==> src/rtl/fp_result_encoder.sv <==
`default_nettype none
// ============================================================================
// Module   : fp_result_encoder
// Purpose  : Packs unpacked FP result fields into single or half IEEE-754
//            words; half subnormals are denormalised one bit per cycle.
// Revision : 1.0  initial release
// ============================================================================
module fp_result_encoder (
   input  logic        clk,
   input  logic        rst,
   input  logic        in_valid,
   output logic        in_ready,
   input  logic        mode_fp,
   input  logic        result_sign,
   input  logic [7:0]  result_exp,
   input  logic [22:0] result_mant,
   input  logic        overflow,
   input  logic        underflow,
   input  logic        inexact,
   output logic        out_valid,
   input  logic        out_ready,
   output logic [31:0] out_word,
   output logic [2:0]  out_flags,
   output logic [2:0]  status_flags,
   input  logic        flags_clr
);

   typedef enum logic [2:0] {
      ST_IDLE  = 3'd0,
      ST_CALC  = 3'd1,
      ST_SHIFT = 3'd2,
      ST_ROUND = 3'd3,
      ST_OUT   = 3'd4
   } state_t;

   state_t      state_q, state_d;
   logic        mode_q, mode_d;
   logic        sign_q, sign_d;
   logic [7:0]  exp_q, exp_d;
   logic [22:0] mant_q, mant_d;
   logic [2:0]  fin_q, fin_d;
   logic [24:0] sh_q, sh_d;
   logic [4:0]  cnt_q, cnt_d;
   logic        sticky_q, sticky_d;
   logic [31:0] word_q, word_d;
   logic [2:0]  flags_q, flags_d;
   logic [2:0]  status_q, status_d;

   // Half normal: exponent rebias by 112 is done modulo 32, exact for 113..142
   logic [9:0]  w_nrm_frac;
   logic        w_nrm_g, w_nrm_s, w_nrm_up, w_nrm_inf;
   logic [10:0] w_nrm_frac_rnd;
   logic [4:0]  w_nrm_e5;
   logic [15:0] w_nrm_word;

   assign w_nrm_frac     = mant_q[22:13];
   assign w_nrm_g        = mant_q[12];
   assign w_nrm_s        = |mant_q[11:0];
   assign w_nrm_up       = w_nrm_g & (w_nrm_s | w_nrm_frac[0]);
   assign w_nrm_frac_rnd = {1'b0, w_nrm_frac} + {10'd0, w_nrm_up};
   assign w_nrm_e5       = exp_q[4:0] - 5'd16 + {4'd0, w_nrm_frac_rnd[10]};
   assign w_nrm_inf      = (w_nrm_e5 == 5'd31);
   assign w_nrm_word     = w_nrm_inf ? {sign_q, 5'h1F, 10'd0}
                                     : {sign_q, w_nrm_e5, w_nrm_frac_rnd[9:0]};

   logic [7:0]  w_sub_eeff, w_sub_dist;
   logic [4:0]  w_sub_cnt;
   logic        w_rnd_g, w_rnd_up, w_rnd_ix;
   logic [14:0] w_rnd_mag;
   logic        w_hs;

   assign w_sub_eeff = (exp_q == 8'd0) ? 8'd1 : exp_q;
   assign w_sub_dist = 8'd126 - w_sub_eeff;
   assign w_sub_cnt  = (w_sub_dist > 8'd26) ? 5'd26 : w_sub_dist[4:0];
   assign w_rnd_g    = sh_q[0];
   assign w_rnd_up   = w_rnd_g & (sticky_q | sh_q[1]);
   assign w_rnd_mag  = sh_q[15:1] + {14'd0, w_rnd_up};
   assign w_rnd_ix   = fin_q[0] | w_rnd_g | sticky_q;
   assign w_hs       = (state_q == ST_OUT) & out_ready;

   always_comb begin
      state_d  = state_q;
      mode_d   = mode_q;
      sign_d   = sign_q;
      exp_d    = exp_q;
      mant_d   = mant_q;
      fin_d    = fin_q;
      sh_d     = sh_q;
      cnt_d    = cnt_q;
      sticky_d = sticky_q;
      word_d   = word_q;
      flags_d  = flags_q;
      status_d = status_q;
      case (state_q)
         ST_IDLE: begin
            if (in_valid) begin
               mode_d  = mode_fp;
               sign_d  = result_sign;
               exp_d   = result_exp;
               mant_d  = result_mant;
               fin_d   = {overflow, underflow, inexact};
               state_d = ST_CALC;
            end
         end
         ST_CALC: begin
            state_d = ST_OUT;
            if (mode_q) begin
               word_d  = (fin_q[2] || exp_q == 8'hFF) ? {sign_q, 8'hFF, 23'd0}
                                                      : {sign_q, exp_q, mant_q};
               flags_d = fin_q;
            end else if (exp_q == 8'd0 && mant_q == 23'd0) begin
               word_d  = {16'd0, sign_q, 15'd0};
               flags_d = fin_q;
            end else if (exp_q >= 8'd143) begin
               word_d  = {16'd0, sign_q, 5'h1F, 10'd0};
               flags_d = {1'b1, fin_q[1], 1'b1};
            end else if (exp_q >= 8'd113) begin
               word_d  = {16'd0, w_nrm_word};
               flags_d = {fin_q[2] | w_nrm_inf, fin_q[1], fin_q[0] | w_nrm_g | w_nrm_s};
            end else begin
               sh_d     = {(exp_q != 8'd0), mant_q, 1'b0};
               cnt_d    = w_sub_cnt;
               sticky_d = 1'b0;
               state_d  = ST_SHIFT;
            end
         end
         ST_SHIFT: begin
            sticky_d = sticky_q | sh_q[0];
            sh_d     = {1'b0, sh_q[24:1]};
            cnt_d    = cnt_q - 5'd1;
            if (cnt_q == 5'd1) state_d = ST_ROUND;
         end
         ST_ROUND: begin
            // A rounding carry into bit 10 naturally forms the smallest normal
            word_d  = {16'd0, sign_q, w_rnd_mag};
            flags_d = {fin_q[2], fin_q[1] | w_rnd_ix, w_rnd_ix};
            state_d = ST_OUT;
         end
         ST_OUT: begin
            if (out_ready) state_d = ST_IDLE;
         end
         default: state_d = ST_IDLE;
      endcase
      if (w_hs) status_d = flags_clr ? flags_q : (status_q | flags_q);
      else if (flags_clr) status_d = 3'd0;
   end

   always_ff @(posedge clk) begin
      if (rst) begin
         state_q  <= ST_IDLE;
         mode_q   <= 1'b0;
         sign_q   <= 1'b0;
         exp_q    <= 8'd0;
         mant_q   <= 23'd0;
         fin_q    <= 3'd0;
         sh_q     <= 25'd0;
         cnt_q    <= 5'd0;
         sticky_q <= 1'b0;
         word_q   <= 32'd0;
         flags_q  <= 3'd0;
         status_q <= 3'd0;
      end else begin
         state_q  <= state_d;
         mode_q   <= mode_d;
         sign_q   <= sign_d;
         exp_q    <= exp_d;
         mant_q   <= mant_d;
         fin_q    <= fin_d;
         sh_q     <= sh_d;
         cnt_q    <= cnt_d;
         sticky_q <= sticky_d;
         word_q   <= word_d;
         flags_q  <= flags_d;
         status_q <= status_d;
      end
   end

   assign in_ready     = (state_q == ST_IDLE);
   assign out_valid    = (state_q == ST_OUT);
   assign out_word     = word_q;
   assign out_flags    = flags_q;
   assign status_flags = status_q;

endmodule
`default_nettype wire

==> config.mk <==
export PLATFORM = ihp-sg13g2
export DESIGN_NAME = fp_result_encoder
export DESIGN_NICKNAME = d
export VERILOG_FILES = /design/src/rtl/fp_result_encoder.sv
export SDC_FILE = /design/constraint.sdc
export NUM_CORES = 1
export LEC_CHECK = 0
export ABC_AREA = 1
export BUFFER_PORTS_ARGS = -buffer_cell sg13g2_buf_2
export CAP_MARGIN = 15
export CELL_PAD_IN_SITES_DETAIL_PLACEMENT = 1
export CELL_PAD_IN_SITES_GLOBAL_PLACEMENT = 1
export CORE_MARGIN = 20
export CORE_UTILIZATION = 49
export CTS_CLUSTER_SIZE = 7
export DETAILED_ROUTE_END_ITERATION = 16
export GPL_TIMING_DRIVEN = 0
export PLACE_DENSITY = 0.87
export SYNTH_ARGS = -nofsm -noshare
export SYNTH_HDL_FRONTEND = slang
export SYNTH_SLANG_ARGS = --single-unit
export TNS_END_PERCENT = 1
==> constraint.sdc <==
create_clock -name clk -period 4.78 [get_ports clk]
set_clock_uncertainty 0.05 [all_clocks]
set_input_delay 0.478 -clock clk [delete_from_list [all_inputs] [get_ports clk]]
set_output_delay 0.478 -clock clk [all_outputs]
set_load 0.02 [all_outputs]
==> ihp-sg13g2_excerpts/config.mk <==
# From ihp-sg13g2/config.mk (excerpt)
# A value set with ?= is a default, which the design's own settings replace.
export DONT_USE_CELLS += \
sg13g2_lgcp_1 \
sg13g2_sighold \
sg13g2_slgcp_1 \
sg13g2_dfrbp_2
export IO_PLACER_V ?= Metal2
export IO_PLACER_H ?= Metal3
export MIN_ROUTING_LAYER    ?= Metal2
export MAX_ROUTING_LAYER    ?= Metal5
==> ihp-sg13g2_excerpts/tech.lef <==
# From ihp-sg13g2/lef/sg13g2_tech.lef (excerpt)
LAYER Metal2
  TYPE ROUTING ;
  DIRECTION VERTICAL ;
  PITCH 0.48 ;
  WIDTH 0.20 ;
END Metal2
LAYER Metal3
  TYPE ROUTING ;
  DIRECTION HORIZONTAL ;
  PITCH 0.42 ;
  WIDTH 0.20 ;
END Metal3
LAYER Metal4
  TYPE ROUTING ;
  DIRECTION VERTICAL ;
  PITCH 0.48 ;
  WIDTH 0.20 ;
END Metal4
LAYER Metal5
  TYPE ROUTING ;
  DIRECTION HORIZONTAL ;
  PITCH 0.42 ;
  WIDTH 0.20 ;
END Metal5
# From ihp-sg13g2/lef/sg13g2_stdcell.lef (excerpt)
SITE CoreSite
  CLASS CORE ;
  SIZE 0.48 BY 3.78 ;
END CoreSite
==> ihp-sg13g2_excerpts/setRC.tcl <==
# From ihp-sg13g2/setRC.tcl (excerpt)
# kohm/um and pF/um, for estimates until the routed wires are extracted.
set_layer_rc -layer Metal2 -resistance 2.53519E-03 -capacitance 1.69121E-04
set_layer_rc -layer Metal3 -resistance 1.54329E-03 -capacitance 1.82832E-04
set_layer_rc -layer Metal4 -resistance 6.31424E-04 -capacitance 1.66454E-04
set_layer_rc -layer Metal5 -resistance 6.84051E-04 -capacitance 8.57431E-05
set_wire_rc -signal -resistance 2.07259E-03 -capacitance 1.73072E-04
set_wire_rc -clock -resistance 2.48603E-03 -capacitance 1.44812E-04
==> ihp-sg13g2_excerpts/cells.lib <==
/* Parts of the Liberty data used for synthesis and timing (excerpt, values as in the source). It
   holds, for a selection of cell families, the type with the most total area after synthesis (run
   1). Some cells of the worst setup path after synthesis (run 1) are included. Some of that path's
   arcs have their delay table, in full. The other tables are samples, cut to their first index
   points. Other cells, attributes and tables are omitted. */
/* ihp-sg13g2/lib/sg13g2_stdcell_typ_1p20V_25C.lib */
library (sg13g2_stdcell_typ_1p20V_25C) {
  delay_model : table_lookup;
  capacitive_load_unit (1,pf);
  leakage_power_unit : "1pW";
  time_unit : "1ns";
  voltage_unit : "1V";
  nom_temperature : 25;
  nom_voltage : 1.2;
  operating_conditions (sg13g2_stdcell_typ_1p20V_25C) {
    process : 1;
    temperature : 25;
    voltage : 1.2;
  }
  power_lut_template (POWER_7x7ds1) {
    variable_1 : input_transition_time;
    variable_2 : total_output_net_capacitance;
  }
  lu_table_template (TIMING_DELAY_7x7ds1) {
    variable_1 : input_net_transition;
    variable_2 : total_output_net_capacitance;
  }
  power_lut_template (passive_POWER_7x1ds1) {
    variable_1 : input_transition_time;
  }
  cell (sg13g2_a21oi_1) {
    area : 9.072;
    cell_leakage_power : 114.477;
    pin (Y) {
      direction : "output";
      function : "!((A1*A2)+B1)";
      internal_power () {
        related_pin : "B1";
        rise_power (POWER_7x7ds1) {
          index_1 ("0.0186, 0.0966");
          index_2 ("0.001, 0.0234, 0.039");
          values ( \
            "0.00220478, 0.00264468, 0.0026041", \
            "0.00214634, 0.00240001, 0.00244723" \
          );
        }
      }
    }
    pin (A1) {
      direction : "input";
      capacitance : 0.00301392;
      rise_capacitance : 0.00298592;
      fall_capacitance : 0.00304192;
    }
    pin (A2) {
      direction : "input";
      capacitance : 0.00304949;
      rise_capacitance : 0.00309582;
      fall_capacitance : 0.00300316;
    }
    pin (B1) {
      direction : "input";
      capacitance : 0.00287829;
      rise_capacitance : 0.0029488;
      fall_capacitance : 0.00280779;
    }
  }
  cell (sg13g2_buf_8) {
    area : 23.5872;
    pin (X) {
      direction : "output";
      function : "A";
      timing () {
        related_pin : "A";
        timing_sense : positive_unate;
        timing_type : combinational;
        cell_rise (TIMING_DELAY_7x7ds1) {
          index_1 ("0.0186, 0.0966, 0.174, 0.3294, 0.6408, 1.263, 2.5074");
          index_2 ("0.001, 0.1872, 0.312, 0.5184, 0.864, 1.44, 2.4");
          values ( \
            "0.0558704, 0.128711, 0.172578, 0.244419, 0.365035, 0.565099, 0.898737", \
            "0.0936785, 0.167695, 0.211413, 0.283443, 0.403843, 0.604508, 0.938082", \
            "0.118276, 0.194256, 0.23788, 0.309986, 0.430223, 0.630608, 0.964049", \
            "0.153844, 0.234287, 0.277558, 0.348997, 0.468887, 0.668695, 1.00243", \
            "0.202884, 0.292883, 0.335451, 0.406911, 0.526009, 0.725633, 1.05896", \
            "0.269509, 0.377137, 0.419155, 0.489546, 0.608051, 0.806617, 1.13888", \
            "0.359444, 0.487487, 0.536873, 0.606497, 0.725066, 0.923544, 1.25452" \
          );
        }
      }
    }
    pin (A) {
      direction : "input";
      capacitance : 0.00856578;
      rise_capacitance : 0.00870885;
      fall_capacitance : 0.00842272;
    }
  }
  cell (sg13g2_dfrbpq_1) {
    area : 48.9888;
    cell_leakage_power : 510.516;
    pin (Q) {
      direction : "output";
      function : "IQ";
    }
    pin (CLK) {
      direction : "input";
      capacitance : 0.00276968;
      rise_capacitance : 0.00296935;
      fall_capacitance : 0.00253673;
      internal_power () {
        rise_power (passive_POWER_7x1ds1) {
          index_1 ("0.0186, 0.0966");
          values ( \
            "0.0110468, 0.0106605" \
          );
        }
      }
    }
    pin (D) {
      direction : "input";
      capacitance : 0.00141962;
      rise_capacitance : 0.00140953;
      fall_capacitance : 0.00142972;
    }
    pin (RESET_B) {
      direction : "input";
      capacitance : 0.00508666;
      rise_capacitance : 0.00509659;
      fall_capacitance : 0.00507838;
    }
    ff (IQ,IQN) {
      clear : "RESET_B'";
      clocked_on : "CLK";
      next_state : "D";
    }
  }
  cell (sg13g2_nand3_1) {
    area : 9.072;
    pin (Y) {
      direction : "output";
      function : "!(A*B*C)";
      timing () {
        related_pin : "B";
        timing_sense : negative_unate;
        timing_type : combinational;
        cell_fall (TIMING_DELAY_7x7ds1) {
          index_1 ("0.0186, 0.0966, 0.174, 0.3294, 0.6408, 1.263, 2.5074");
          index_2 ("0.001, 0.0234, 0.039, 0.0648, 0.108, 0.18, 0.3");
          values ( \
            "0.0533148, 0.188643, 0.281644, 0.435409, 0.692412, 1.12095, 1.83511", \
            "0.0793009, 0.223065, 0.316535, 0.470481, 0.727995, 1.15692, 1.87092", \
            "0.0964369, 0.254611, 0.349713, 0.504202, 0.761771, 1.19054, 1.9057", \
            "0.119542, 0.308527, 0.411013, 0.569884, 0.82877, 1.25777, 1.97299", \
            "0.151558, 0.395689, 0.514605, 0.689952, 0.960926, 1.39386, 2.10871", \
            "0.19783, 0.52577, 0.675432, 0.886294, 1.19177, 1.65365, 2.38264", \
            "0.268195, 0.709684, 0.911292, 1.18024, 1.55747, 2.09096, 2.88425" \
          );
        }
      }
    }
    pin (A) {
      direction : "input";
      capacitance : 0.00287977;
      rise_capacitance : 0.00291574;
      fall_capacitance : 0.0028438;
    }
    pin (B) {
      direction : "input";
      capacitance : 0.00300949;
      rise_capacitance : 0.00311491;
      fall_capacitance : 0.00290407;
    }
    pin (C) {
      direction : "input";
      capacitance : 0.00297917;
      rise_capacitance : 0.00310025;
      fall_capacitance : 0.00285809;
    }
  }
  cell (sg13g2_o21ai_1) {
    area : 9.072;
    cell_leakage_power : 126.64;
    pin (Y) {
      direction : "output";
      function : "!((A1+A2)*B1)";
    }
    pin (A1) {
      direction : "input";
      capacitance : 0.00337155;
      rise_capacitance : 0.00346418;
      fall_capacitance : 0.00327892;
    }
    pin (A2) {
      direction : "input";
      capacitance : 0.0033406;
      rise_capacitance : 0.00352754;
      fall_capacitance : 0.00315366;
    }
    pin (B1) {
      direction : "input";
      capacitance : 0.00320963;
      rise_capacitance : 0.00329962;
      fall_capacitance : 0.00311964;
    }
  }
}
* Cells and area after synthesis (run 1), for the excerpt's cell types *
cells by type
  cell              count  area of all instances (um^2)
  dfrbpq_1          108    5290.8
  a21oi_1           125    1134.0
  o21ai_1           93     843.7
  nand3_1           29     263.1
  buf_8             4      94.3
  other types (22)  346    2830.4
  all cells         705    10456.3

* Worst setup path after synthesis (run 1), arc by arc *
OpenSTA, ideal clock, no wires.

launch
  path type = register -> register
  clock arrival at the launching flip-flop = 0.0000 ns

arc by arc
  cell      timing arc  edges       slew at the input (ns)  fanout  output load (pF)  cell delay (ns)  arrival at the output (ns)
  dfrbpq_1  CLK->Q      rise->rise  0.0000                  1       0.0087            0.1698           0.1698
  buf_8     A->X        rise->rise  0.0467                  7       0.0212            0.0774           0.2472
  nand3_1   B->Y        rise->fall  0.0254                  4       0.0159            0.1458           0.3930
  nor3_2    C->Y        fall->rise  0.1522                  4       0.0139            0.1434           0.5364
  nand4_1   A->Y        rise->fall  0.1390                  1       0.0036            0.1154           0.6518
  buf_4     A->X        fall->fall  0.0949                  5       0.0188            0.1116           0.7634
  nor3_2    C->Y        fall->rise  0.0318                  6       0.0198            0.1356           0.8990
  nand3_1   A->Y        rise->fall  0.1588                  2       0.0058            0.1177           1.0167
  a21oi_1   A2->Y       fall->rise  0.0945                  2       0.0088            0.1296           1.1462
  nor2_2    A->Y        rise->fall  0.1078                  2       0.0084            0.0658           1.2120
  nand2_2   B->Y        fall->rise  0.0412                  1       0.0087            0.0436           1.2556
  buf_8     A->X        rise->rise  0.0351                  10      0.0292            0.0749           1.3306
  nand3_1   A->Y        rise->fall  0.0287                  1       0.0059            0.0772           1.4077
  a21oi_2   A1->Y       fall->rise  0.0759                  1       0.0014            0.0620           1.4698

end of the path
  arrival = 1.4698 ns
  required time = 4.6078 ns
  setup slack = 3.1380 ns

==> results of run 1 <==
## layer usage
| metal | vias to the layer above | routed length, um | track usage [%] |
|---|---|---|---|
| Metal5 | - | 31 | 0 |
| Metal4 | 4 | 994 | 0.104 |
| Metal3 | 153 | 12300 | 16.9 |
| Metal2 | 2778 | 16200 | 31.1 |
| Metal1 | 2883 | - | - |
## cell families (layout without fill, tap and decap cells)
group,count (synthesis),count (layout),share of synthesized area [%]
DFF,108,108,50.6
AOI/OAI and AO/OA,250,250,23.2
buffers and inverters,132,275,8.43
xor gates and xnor gates,9,9,1.25
and+or+nand+nor,205,205,16.4
other,1,108,0.0694
## cell usage in the layout, fill, tap and decap left out
cell type        Yosys  final
sg13g2_a21oi_1     125    125
sg13g2_dfrbpq_1    108    108
sg13g2_tiehi         1    108
sg13g2_o21ai_1      93     93
sg13g2_inv_1        82     86
sg13g2_buf_1        42     85
sg13g2_buf_2         0     79
sg13g2_nor2_1       64     64
sg13g2_nand2_1      48     48
sg13g2_nand3_1      29     29
sg13g2_nor3_1       23     23
sg13g2_a221oi_1     17     17
sg13g2_buf_16        0     16
sg13g2_a21oi_2      10     10
sg13g2_xnor2_1       9      9
sg13g2_nand4_1       7      7
sg13g2_nor4_1        7      7
sg13g2_nor2b_1       6      6
sg13g2_buf_8         4      5
sg13g2_nand2b_1      5      5
sg13g2_nor2_2        5      5
sg13g2_nand2_2       5      5
sg13g2_and2_1        3      3
sg13g2_a22oi_1       3      3
sg13g2_inv_2         3      3
sg13g2_nor3_2        2      2
sg13g2_a21o_1        2      2
sg13g2_and3_1        1      1
sg13g2_buf_4         1      1
## power by group
part / internal (mW) / switching [mW]
Combinational: 0.401 / 0.867
Clock: 0.504 / 0.266
Sequential: 1.65 / 0.144
Total: 2.56 / 1.28
## registers in the layout, summed over array words and instances (netlist names)
register and count:
out_word 32, sh_q 25, mant_q 23, exp_q 8, cnt_q 5, fin_q 3, out_flags 3, state_q 3
status_flags 3, mode_q 1, sign_q 1, sticky_q 1
## per-stage QoR
step | instance area [um^2] | instances | utilization (%) | hold WS (ns) | power (mW)
finish | 13000 | 955 | 63.9 | 0.252 | 3.84
global route | 13000 | 955 | 63.9 | 0.267 | 4.03
CTS | 13000 | 955 | 63.9 | 0.253 | 3.83
detailed placement | 12300 | 934 | 60.1 | 0.244 | 3.05
global placement | 11900 | 891 | 58.6 | 0.230 | 2.92
floorplan | 11200 | 812 | - | 0.215 | 2.50
## worst register-to-register path, delay by kind of cell (launching register included)
kind | cells | stage delay [ns]
and+or+nand+nor | 8 | 0.99
buffers and inverters | 6 | 0.96
DFF | 1 | 0.22
## layout make-up
type / count / share of cell area [%]
Sequential cell: 108 / 40.6
Multi-Input combinational cell: 464 / 32.8
Timing Repair Buffer: 122 / 7.89
Tie cell: 108 / 6.01
Clock buffer: 17 / 5.75
Inverter: 85 / 3.59
Buffer: 47 / 3.17
Clock inverter: 4 / 0.167
## final timing paths
kind | slack, ns | endpoint
max | 2.42 | out_word[24]$_SDFFE_PP0P_
min | 0.25 | out_word[28]$_SDFFE_PP0P_
max reg2reg | 2.42 | out_word[24]$_SDFFE_PP0P_
min reg2reg | 0.25 | out_word[28]$_SDFFE_PP0P_
==> results.sh, run 1 <==
export IMPL_clock_sinks=108
export IMPL_power_per_cell_area_nw_per_um2=294
export IMPL_gr_usage_all_layers_pct=11.6
export IMPL_final_setup_viol_count=0
export IMPL_failed_checks="fanout limit"
export IMPL_run_status="finished, violations left"
export IMPL_grt_max_degree=17
export IMPL_number_of_antenna_violations_at_the_first_check_in_global_routing=0
export IMPL_critical_path_startpoint_type="register"
export IMPL_clock_fmax_ghz=0.424
export IMPL_regToRegStartpoint="exp_q[4]$_SDFFE_PP0P_"
export IMPL_dominantRegCellSynth="sg13g2_dfrbpq_1"
export IMPL_hold_crit_start="out_word[28]$_SDFFE_PP0P_"
export IMPL_synth_largest_area_cell="sg13g2_dfrbpq_1"
export IMPL_dieHeight_um=186
export IMPL_total_cts_buffers=17
export IMPL_slew_violations=0
export IMPL_warning_count_from_the_yosys_run=1
export IMPL_final_hold_violation_count=0
export IMPL_timing_max_slew_rel_slack_pct=84.6
export IMPL_placement_setup_worst_slack_ns=2.51
export IMPL_tightest_slew_ns=0.385
export IMPL_first_global_vias=5940
export IMPL_drt_pass1_iter_count=5
export IMPL_holdCritPathClass="register to register"
export IMPL_count_of_buffer_and_inverter_cells_on_the_critical_path=6
export IMPL_cp_data_arrival_time_ns=2.47
export IMPL_post_cts_setup_buffers=0
export IMPL_cp_num_cells=14
export IMPL_shortest_clock_period_the_worst_path_allows_after_layout_ns=2.36
export IMPL_post_synthesis_instance_area_um2=10500
export IMPL_die_area_um2=34600
export IMPL_die_width_um=186
export IMPL_post_route_period_util_pct=49.4
export IMPL_place_gp_congestion=0.512
export IMPL_holdBufCountCts=0
export IMPL_syn_to_final_growth_pct=24.6
export IMPL_fraction_of_layout_instances_using_a_drive_strength_above_1_pct=13.2
export IMPL_floorplan_rows=37
export IMPL_critPathRequiredTime_ns=4.89
export IMPL_yosysSeqAreaShare_pct=50.6
export IMPL_min_path_cells=2
export IMPL_layout_filler_cells=1452
export IMPL_post_route_drc_violation_count=0
export IMPL_critPathTopFamily="simple AND/OR/NAND/NOR gates"
export IMPL_synth_distinct_cells=27
export IMPL_critPathMaxStageDelay_ns=0.27
export IMPL_post_route_worst_setup_slack_ns=2.42
export IMPL_routed_wirelength_mm=29.5
export IMPL_place_port_buffers=79
export IMPL_post_cts_resize_count=0
export IMPL_netlist_area_leader_share_pct=50.6
export IMPL_ff_latch_area_um2=5290
export IMPL_synthTopCellsByCount="sg13g2_a21oi_1 (125), sg13g2_dfrbpq_1 (108), sg13g2_o21ai_1 (93)"
export IMPL_cts_root_buffer_cell="sg13g2_buf_8"
export IMPL_drt_wirelength_per_cell_um=30.9
export IMPL_grt_overflow_total=0
export IMPL_drv_fanout=1
export IMPL_vias=5818
export IMPL_synth_most_common_cell="sg13g2_a21oi_1"
export IMPL_critical_path_endpoint_type="register"
export IMPL_critical_path_slowest_cell="sg13g2_nor3_1"
export IMPL_dpl_hpwl_mm=23.6
export IMPL_clkLatencyLatePin_ns=0.30
export IMPL_worst_r2r_cell_count=14
export IMPL_max_cap_violations=0
export IMPL_timing_critical_path_fanout_max=8
export IMPL_crit_path_start="exp_q[4]$_SDFFE_PP0P_"
export IMPL_number_of_well_taps=0
export IMPL_postRouteAntennaNets=0
export IMPL_setup_worst_path_class="register to register"
export IMPL_grt_first_pass_wirelength_mm=44.5
export IMPL_via_per_inst=6.09
export IMPL_fp_coreArea_um2=20400
export IMPL_cp_cell_sequence="nor3_1 -> inv_1 -> nor3_1 -> inv_1 -> nor3_1 -> nand2b_1 -> nand3_1 -> nand2_1 -> buf_1 -> inv_1 -> buf_1 -> buf_1 -> nor2_1 -> nor3_1"
export IMPL_grt_setup_unrepaired="false"
export IMPL_tns_ns=0
export IMPL_ys_ff_latch=108
export IMPL_path_clk_slew_ns=0.03
export IMPL_htree_levels=4
export IMPL_antennaDiodeCount=0
export IMPL_ir_worst_vdd_mv=3.47
export IMPL_ioPinCount=81
export IMPL_drt_first_iter_violations=359
export IMPL_power_static_leakage_nw=418
export IMPL_post_synth_main_area_contributors="sg13g2_dfrbpq_1 (51%), sg13g2_a21oi_1 (11%), sg13g2_o21ai_1 (8.1%), sg13g2_nor2_1 (4.4%), sg13g2_inv_1 (4.3%)"
export IMPL_critical_path_most_common_cell="sg13g2_nor3_1"
export IMPL_cts_buffer_depth=2
export IMPL_start_util_pct=51.2
export IMPL_finish_net_count=994
export IMPL_clock_tree_from_tritoncts="done"
export IMPL_multi_input_area_um2=4280
export IMPL_avgSynthCellArea_um2=14.8
export IMPL_synthesis_instances=705
No activity file was read; power rests on OpenSTA's default activity.
==> run 2, diff against run 1 <==
Settings changed: ABC_AREA 1 to 0, CORE_UTILIZATION 49 to 46, PLACE_DENSITY 0.87 to 0.82.
Clock period 4.78 ns to 2.4 ns, I/O delays scaled along.
==> run 2 against run 1 <==
Net effect:
- the run still ends with fanout limit unresolved
- non-clock buffer count up 47
- register-to-register slack worse by 2.3 ns
- first-iteration DRC count up 4.5%
- clock-buffer cell count unchanged
- synthesized cell count up 6.5%
- critical path depth down 2
- final cell count up 6.0%
- worst hold slack worse by 0.19 ns
- sequential power up 52%
- sequential share of layout area down 2.6 points
- flip-flop and latch count unchanged
- via count up 8.4%
- critical path type unchanged
- critical endpoint is now sh_q[20]$_SDFFE_PP0P_
- largest cell class unchanged
- largest power group unchanged
- highest routed layer unchanged
==> results.sh, run 2 <==
export IMPL_synthTopCellsByCount="sg13g2_nand2_1 (110), sg13g2_a21oi_1 (109), sg13g2_dfrbpq_1 (108)"
export IMPL_setup_worst_path_class="register to register"
export IMPL_clkLatencyLatePin_ns=0.30
export IMPL_number_of_well_taps=0
export IMPL_shortest_clock_period_the_worst_path_allows_after_layout_ns=2.25
export IMPL_netlist_area_leader_share_pct=47.0
export IMPL_post_route_drc_violation_count=0
export IMPL_drt_pass1_iter_count=5
export IMPL_synthesis_instances=751
export IMPL_dpl_hpwl_mm=25.9
export IMPL_critical_path_slowest_cell="sg13g2_or4_1"
export IMPL_critical_path_reg2reg_endpoint="sh_q[20]$_SDFFE_PP0P_"
export IMPL_drt_first_iter_violations=375
export IMPL_hold_crit_start="result_mant[4]"
export IMPL_failed_checks="fanout limit"
export IMPL_fp_coreArea_um2=23600
export IMPL_layout_filler_cells=1677
export IMPL_post_cts_setup_buffers=0
export IMPL_multi_input_area_um2=5100
export IMPL_clock_tree_from_tritoncts="done"
export IMPL_synth_most_common_cell="sg13g2_nand2_1"
export IMPL_holdCritPathClass="primary input to register"
export IMPL_grt_first_pass_wirelength_mm=47.6
export IMPL_max_cap_violations=0
export IMPL_dieHeight_um=196
export IMPL_power_per_cell_area_nw_per_um2=364
export IMPL_run_status="finished, violations left"
export IMPL_critical_path_startpoint_type="register"
export IMPL_setup_reg_to_reg_worst_slack_ns=0.15
export IMPL_slew_violations=0
export IMPL_cts_root_buffer_cell="sg13g2_buf_8"
export IMPL_clock_fmax_ghz=0.444
export IMPL_ff_latch_area_um2=5290
export IMPL_final_setup_viol_count=0
export IMPL_critPathMaxStageDelay_ns=0.28
export IMPL_warning_count_from_the_yosys_run=1
export IMPL_grt_setup_unrepaired="false"
export IMPL_antennaDiodeCount=0
export IMPL_start_util_pct=47.7
export IMPL_worst_r2r_cell_count=12
export IMPL_cp_cell_sequence="buf_4 -> buf_1 -> or4_1 -> and4_1 -> or4_1 -> buf_2 -> buf_1 -> buf_2 -> buf_1 -> o21ai_1 -> nand3_1 -> and2_1"
export IMPL_drv_fanout=1
export IMPL_postRouteAntennaNets=0
export IMPL_vias=6305
export IMPL_via_per_inst=6.23
export IMPL_holdBufCountCts=0
export IMPL_syn_to_final_growth_pct=23.6
export IMPL_dominantRegCellSynth="sg13g2_dfrbpq_1"
export IMPL_place_gp_congestion=0.504
export IMPL_number_of_antenna_violations_at_the_first_check_in_global_routing=0
export IMPL_final_hold_violation_count=0
export IMPL_yosysSeqAreaShare_pct=47.0
export IMPL_routed_wirelength_mm=31.8
export IMPL_floorplan_rows=40
export IMPL_first_global_vias=6473
export IMPL_ioPinCount=81
export IMPL_min_path_cells=3
export IMPL_placement_setup_worst_slack_ns=0.156
export IMPL_ys_ff_latch=108
export IMPL_fraction_of_layout_instances_using_a_drive_strength_above_1_pct=13.3
export IMPL_cts_buffer_depth=2
export IMPL_critPathRequiredTime_ns=2.54
export IMPL_avgSynthCellArea_um2=15.0
export IMPL_synth_distinct_cells=32
export IMPL_cp_data_arrival_time_ns=2.39
export IMPL_timing_max_slew_rel_slack_pct=85.0
export IMPL_post_route_period_util_pct=93.8
export IMPL_regToRegStartpoint="exp_q[0]$_SDFFE_PP0P_"
export IMPL_min_to="mant_q[4]$_SDFFE_PP0P_"
export IMPL_grt_overflow_total=0
export IMPL_critical_path_most_common_cell="sg13g2_buf_1"
export IMPL_drt_wirelength_per_cell_um=31.4
export IMPL_post_synthesis_instance_area_um2=11300
export IMPL_layout_cells_most_common_list="sg13g2_nand2_1 (110), sg13g2_a21oi_1 (109), sg13g2_dfrbpq_1 (108), sg13g2_tiehi (108)"
export IMPL_power_static_leakage_nw=560
export IMPL_total_cts_buffers=17
export IMPL_grt_max_degree=17
export IMPL_die_width_um=196
export IMPL_gr_usage_all_layers_pct=10.9
export IMPL_synth_largest_area_cell="sg13g2_dfrbpq_1"
export IMPL_tns_ns=0
export IMPL_most_common_library_cell_in_the_layout_ignoring_fill_and_taps="sg13g2_nand2_1"
export IMPL_tightest_slew_ns=0.376
export IMPL_critical_path_endpoint_type="register"
export IMPL_clock_sinks=108
export IMPL_path_clk_slew_ns=0.03
export IMPL_place_port_buffers=79
export IMPL_post_route_worst_setup_slack_ns=0.150
export IMPL_die_area_um2=38600
export IMPL_post_synth_main_area_contributors="sg13g2_dfrbpq_1 (47%), sg13g2_a21oi_1 (8.8%), sg13g2_nand2_1 (7.1%), sg13g2_o21ai_1 (6.1%), sg13g2_buf_1 (3.3%)"
export IMPL_ir_worst_vdd_mv=10.6
export IMPL_finish_net_count=1051
export IMPL_timing_critical_path_fanout_max=8
export IMPL_htree_levels=4
export IMPL_largest_register_ffs=32
[run 2: changes by cell type after synthesis, moves of 15 or more]
cell and change:
sg13g2_nand2_1 +62, sg13g2_inv_1 -54, sg13g2_nor2_1 -35, sg13g2_buf_2 +24
sg13g2_o21ai_1 -17, sg13g2_a21oi_1 -16, sg13g2_and2_1 +15, sg13g2_xnor2_1 +15
[run 2: metrics by stage]
step	utilization (%)	instance area, um^2	hold WS (ns)	instances	total power, mW
3_3_place_gp	54.0	12700	0.232	937	3.43
6_report	59.0	13900	0.0597	1012	5.06
2_1_floorplan	-	12000	0.228	858	3.20
3_5_place_dp	55.7	13100	0.238	991	3.52
5_1_grt	59.0	13900	0.0346	1012	5.22
4_1_cts	59.0	13900	0.0353	1012	5.06
[run 2: timing repair]
item	in CTS	in global routing
endpoints found under the hold margin	0	0
endpoints found under the setup margin	0	2
gates resized for setup	0	1
[run 2: area by class of cell]
cell class | count | share of cell area [%]
Clock inverter | 4 | 0.156
Inverter | 28 | 1.10
Buffer | 83 | 5.06
Multi-Input combinational cell | 531 | 36.7
Clock buffer | 17 | 5.39
Sequential cell | 108 | 38.0
Timing Repair Buffer | 133 | 7.98
Tie cell | 108 | 5.63
[run 2: worst max path at each step]
stage,start,to,slack [ns],cells past startpoint
after floorplan,mant_q[14]$_SDFFE_PP0P_,out_flags[2]$_SDFFE_PP0P_,0.93,9
after global placement,mant_q[20]$_SDFFE_PP0P_,out_flags[2]$_SDFFE_PP0P_,0.67,8
after detailed placement,exp_q[3]$_SDFFE_PP0P_,out_word[26]$_SDFFE_PP0P_,0.16,13
after CTS,exp_q[0]$_SDFFE_PP0P_,out_word[26]$_SDFFE_PP0P_,0.15,13
after global routing,exp_q[3]$_SDFFE_PP0P_,sh_q[4]$_SDFFE_PP0P_,0.07,12
final,exp_q[0]$_SDFFE_PP0P_,sh_q[20]$_SDFFE_PP0P_,0.15,12
[run 2: worst max-delay path, delay by kind of cell (launching register included)]
kind            cells  cell delay [ns]
compound gates      1             0.14
buf+inv             6             0.89
flops               1             0.17
simple gates        5             0.87
[run 2: layer usage]
metal   global-route usage (%)  routed length (um)
Metal4                   0.641                1460
Metal3                    17.3               13900
Metal2                    26.6               16200
Metal5                   0.117                 140
[run 2: cell families after synthesis]
family          share of synthesized area (%)
other cells                            0.0645
compound gates                           18.6
simple gates                             21.9
flops                                    47.0
buf+inv                                  7.61
mux                                      1.13
xor+xnor                                 3.74
[run 2: report_power, final]
| group | switching, mW | total [mW] | internal [mW] |
|---|---|---|---|
| logic | 0.520 | 0.791 | 0.271 |
| clock network | 0.537 | 1.54 | 1.00 |
| registers | 0.0765 | 2.73 | 2.65 |
==> run 3, diff against run 2 <==
Settings changed: HOLD_SLACK_MARGIN from default to 0.12.
==> run 3 against run 2 <==
Net effect:
- the run still ends with fanout limit unresolved
- design area up 4.3%
- non-clock buffer count up 37
- die area unchanged
- fmax up 0.14%
- critical path depth unchanged
- sequential share of layout area down 1.6 points
- clock power about the same
- core utilization up 2.6 points
==> results.sh, run 3 (synthesized netlist as in run 2, its figures left out) <==
export IMPL_run_status="finished, violations left"
export IMPL_failed_checks="fanout limit"
export IMPL_grt_max_degree=17
export IMPL_most_common_library_cell_in_the_layout_ignoring_fill_and_taps="sg13g2_nand2_1"
export IMPL_drv_fanout=1
export IMPL_total_cts_buffers=17
export IMPL_tns_ns=0
export IMPL_drt_wirelength_per_cell_um=31.3
export IMPL_final_hold_violation_count=0
export IMPL_layout_cells_most_common_list="sg13g2_nand2_1 (110), sg13g2_a21oi_1 (109), sg13g2_dfrbpq_1 (108), sg13g2_tiehi (108)"
export IMPL_antennaDiodeCount=0
export IMPL_via_per_inst=6.15
export IMPL_post_route_drc_violation_count=0
export IMPL_place_gp_congestion=0.504
export IMPL_vias=6450
export IMPL_dieHeight_um=196
export IMPL_dpl_hpwl_mm=25.9
export IMPL_cts_buffer_depth=2
export IMPL_critical_path_slowest_cell="sg13g2_or4_1"
export IMPL_regToRegStartpoint="exp_q[0]$_SDFFE_PP0P_"
export IMPL_setup_worst_path_class="register to register"
export IMPL_number_of_well_taps=0
export IMPL_shortest_clock_period_the_worst_path_allows_after_layout_ns=2.25
export IMPL_critPathMaxStageDelay_ns=0.29
export IMPL_finish_net_count=1088
export IMPL_power_per_cell_area_nw_per_um2=352
export IMPL_postRouteAntennaNets=0
export IMPL_drt_first_iter_violations=337
export IMPL_layout_filler_cells=1619
export IMPL_gr_usage_all_layers_pct=11.3
export IMPL_slew_violations=0
export IMPL_clock_sinks=108
export IMPL_number_of_antenna_violations_at_the_first_check_in_global_routing=0
export IMPL_critPathRequiredTime_ns=2.54
export IMPL_cp_data_arrival_time_ns=2.39
export IMPL_grt_setup_unrepaired="false"
export IMPL_crit_path_start="exp_q[0]$_SDFFE_PP0P_"
export IMPL_path_clk_slew_ns=0.03
export IMPL_tightest_slew_ns=0.377
export IMPL_layout_cell_area_non_filler_um2=14500
export IMPL_fp_coreArea_um2=23600
export IMPL_max_cap_violations=0
export IMPL_timing_critical_path_fanout_max=8
export IMPL_worst_setup_path_endpoint="sh_q[20]$_SDFFE_PP0P_"
export IMPL_final_setup_viol_count=0
export IMPL_placed_cell_area_um2=13100
export IMPL_groute_layer_metal4_usage_pct=0.641
export IMPL_die_area_um2=38600
export IMPL_floorplan_rows=40
export IMPL_cts_root_buffer_cell="sg13g2_buf_8"
export IMPL_critical_path_reg2reg_endpoint="sh_q[20]$_SDFFE_PP0P_"
export IMPL_use_metal2_pct=28.1
export IMPL_ioPinCount=81
export IMPL_drt_pass1_iter_count=4
export IMPL_place_port_buffers=79
export IMPL_power_static_leakage_nw=538
export IMPL_ir_worst_vdd_mv=10.8
export IMPL_fraction_of_layout_instances_using_a_drive_strength_above_1_pct=12.9
export IMPL_setup_reg_to_reg_worst_slack_ns=0.15
export IMPL_routed_wirelength_mm=32.8
export IMPL_first_global_vias=6713
export IMPL_critical_path_most_common_cell="sg13g2_buf_1"
export IMPL_timing_max_slew_rel_slack_pct=84.9
export IMPL_start_util_pct=47.7
export IMPL_largest_register_ffs=32
export IMPL_hold_crit_start="flags_clr"
export IMPL_grt_busiest_layer="Metal2"
export IMPL_syn_to_final_growth_pct=29.0
export IMPL_grt_first_pass_wirelength_mm=49.5
export IMPL_worst_r2r_cell_count=12
export IMPL_htree_levels=4
export IMPL_clkLatencyLatePin_ns=0.30
export IMPL_grt_use_metal3_pct=17.5
export IMPL_clock_fmax_ghz=0.445
export IMPL_post_route_period_util_pct=93.6
export IMPL_grt_overflow_total=0
export IMPL_die_width_um=196
export IMPL_cp_cell_sequence="buf_4 -> buf_1 -> or4_1 -> and4_1 -> or4_1 -> buf_2 -> buf_1 -> buf_2 -> buf_1 -> o21ai_1 -> nand3_1 -> and2_1"
export IMPL_clock_tree_from_tritoncts="done"
export IMPL_holdCritPathClass="primary input to register"
export IMPL_critical_path_startpoint_type="register"
export IMPL_critical_path_endpoint_type="register"
==> run 3: cell count changes in the layout (fill, tap and decap cells not counted) <==
cell                  previous run  this run
sg13g2_dlygate4sd3_1             0        37
==> run 3: power by group <==
| group | internal, mW | switching [mW] | total, mW |
|---|---|---|---|
| clock | 1.00 | 0.538 | 1.54 |
| sequential | 2.65 | 0.0772 | 2.73 |
| combinational | 0.303 | 0.531 | 0.834 |
| total | 3.96 | 1.15 | 5.11 |
==> run 3: metal layers <==
layer / part of all wire (%) / routed length [um]
Metal5: 0.31 / 101
Metal3: 43 / 14100
Metal4: 4.7 / 1540
Metal2: 52 / 17100
==> run 3: metrics by stage <==
stage | worst slack (ns) | hold slack, ns | utilization [%] | total power, mW | cells
floorplan | 0.935 | 0.228 | - | 3.20 | 858
finish | 0.153 | 0.168 | 61.5 | 5.11 | 1049
global route | 0.0622 | 0.162 | 61.5 | 5.26 | 1049
detailed placement | 0.156 | 0.238 | 55.7 | 3.52 | 991
CTS | 0.145 | 0.151 | 61.5 | 5.10 | 1049
global placement | 0.673 | 0.232 | 54.0 | 3.43 | 937
==> run 3: critical path, delay by kind of cell (launching register included) <==
family	cells	cell delay, ns
buffers and inverters	6	0.89
AND/OR/NAND/NOR	5	0.88
flip-flops	1	0.17
AO/OA/AOI/OAI	1	0.14
==> run 3: what timing repair did <==
item	4_1_cts	5_1_grt
hold buffers	37	0
hold endpoints to repair	37	0
setup buffers	0	0
setup endpoints to repair	0	1
gates resized for setup	0	1
==> run 3: how the worst min path moves through the flow <==
stage | to | cells after the start
after floorplan | fin_q[1]$_SDFFE_PP0P_ | 2
after global placement | out_word[19]$_SDFFE_PP0P_ | 2
after detailed placement | out_word[17]$_SDFFE_PP0P_ | 2
after CTS | status_flags[1]$_SDFFE_PP0P_ | 4
after global routing | status_flags[0]$_SDFFE_PP0P_ | 4
final | status_flags[1]$_SDFFE_PP0P_ | 4
==> run 3: final cells by class <==
cell class | count | area [um^2] | area share, %
Sequential cell | 108 | 5290 | 36.4
Clock inverter | 4 | 21.8 | 0.150
Timing Repair Buffer | 170 | 1710 | 11.8
Multi-Input combinational cell | 531 | 5100 | 35.1
Tie cell | 108 | 784 | 5.40
Inverter | 28 | 152 | 1.05
Clock buffer | 17 | 749 | 5.16
Buffer | 83 | 704 | 4.85
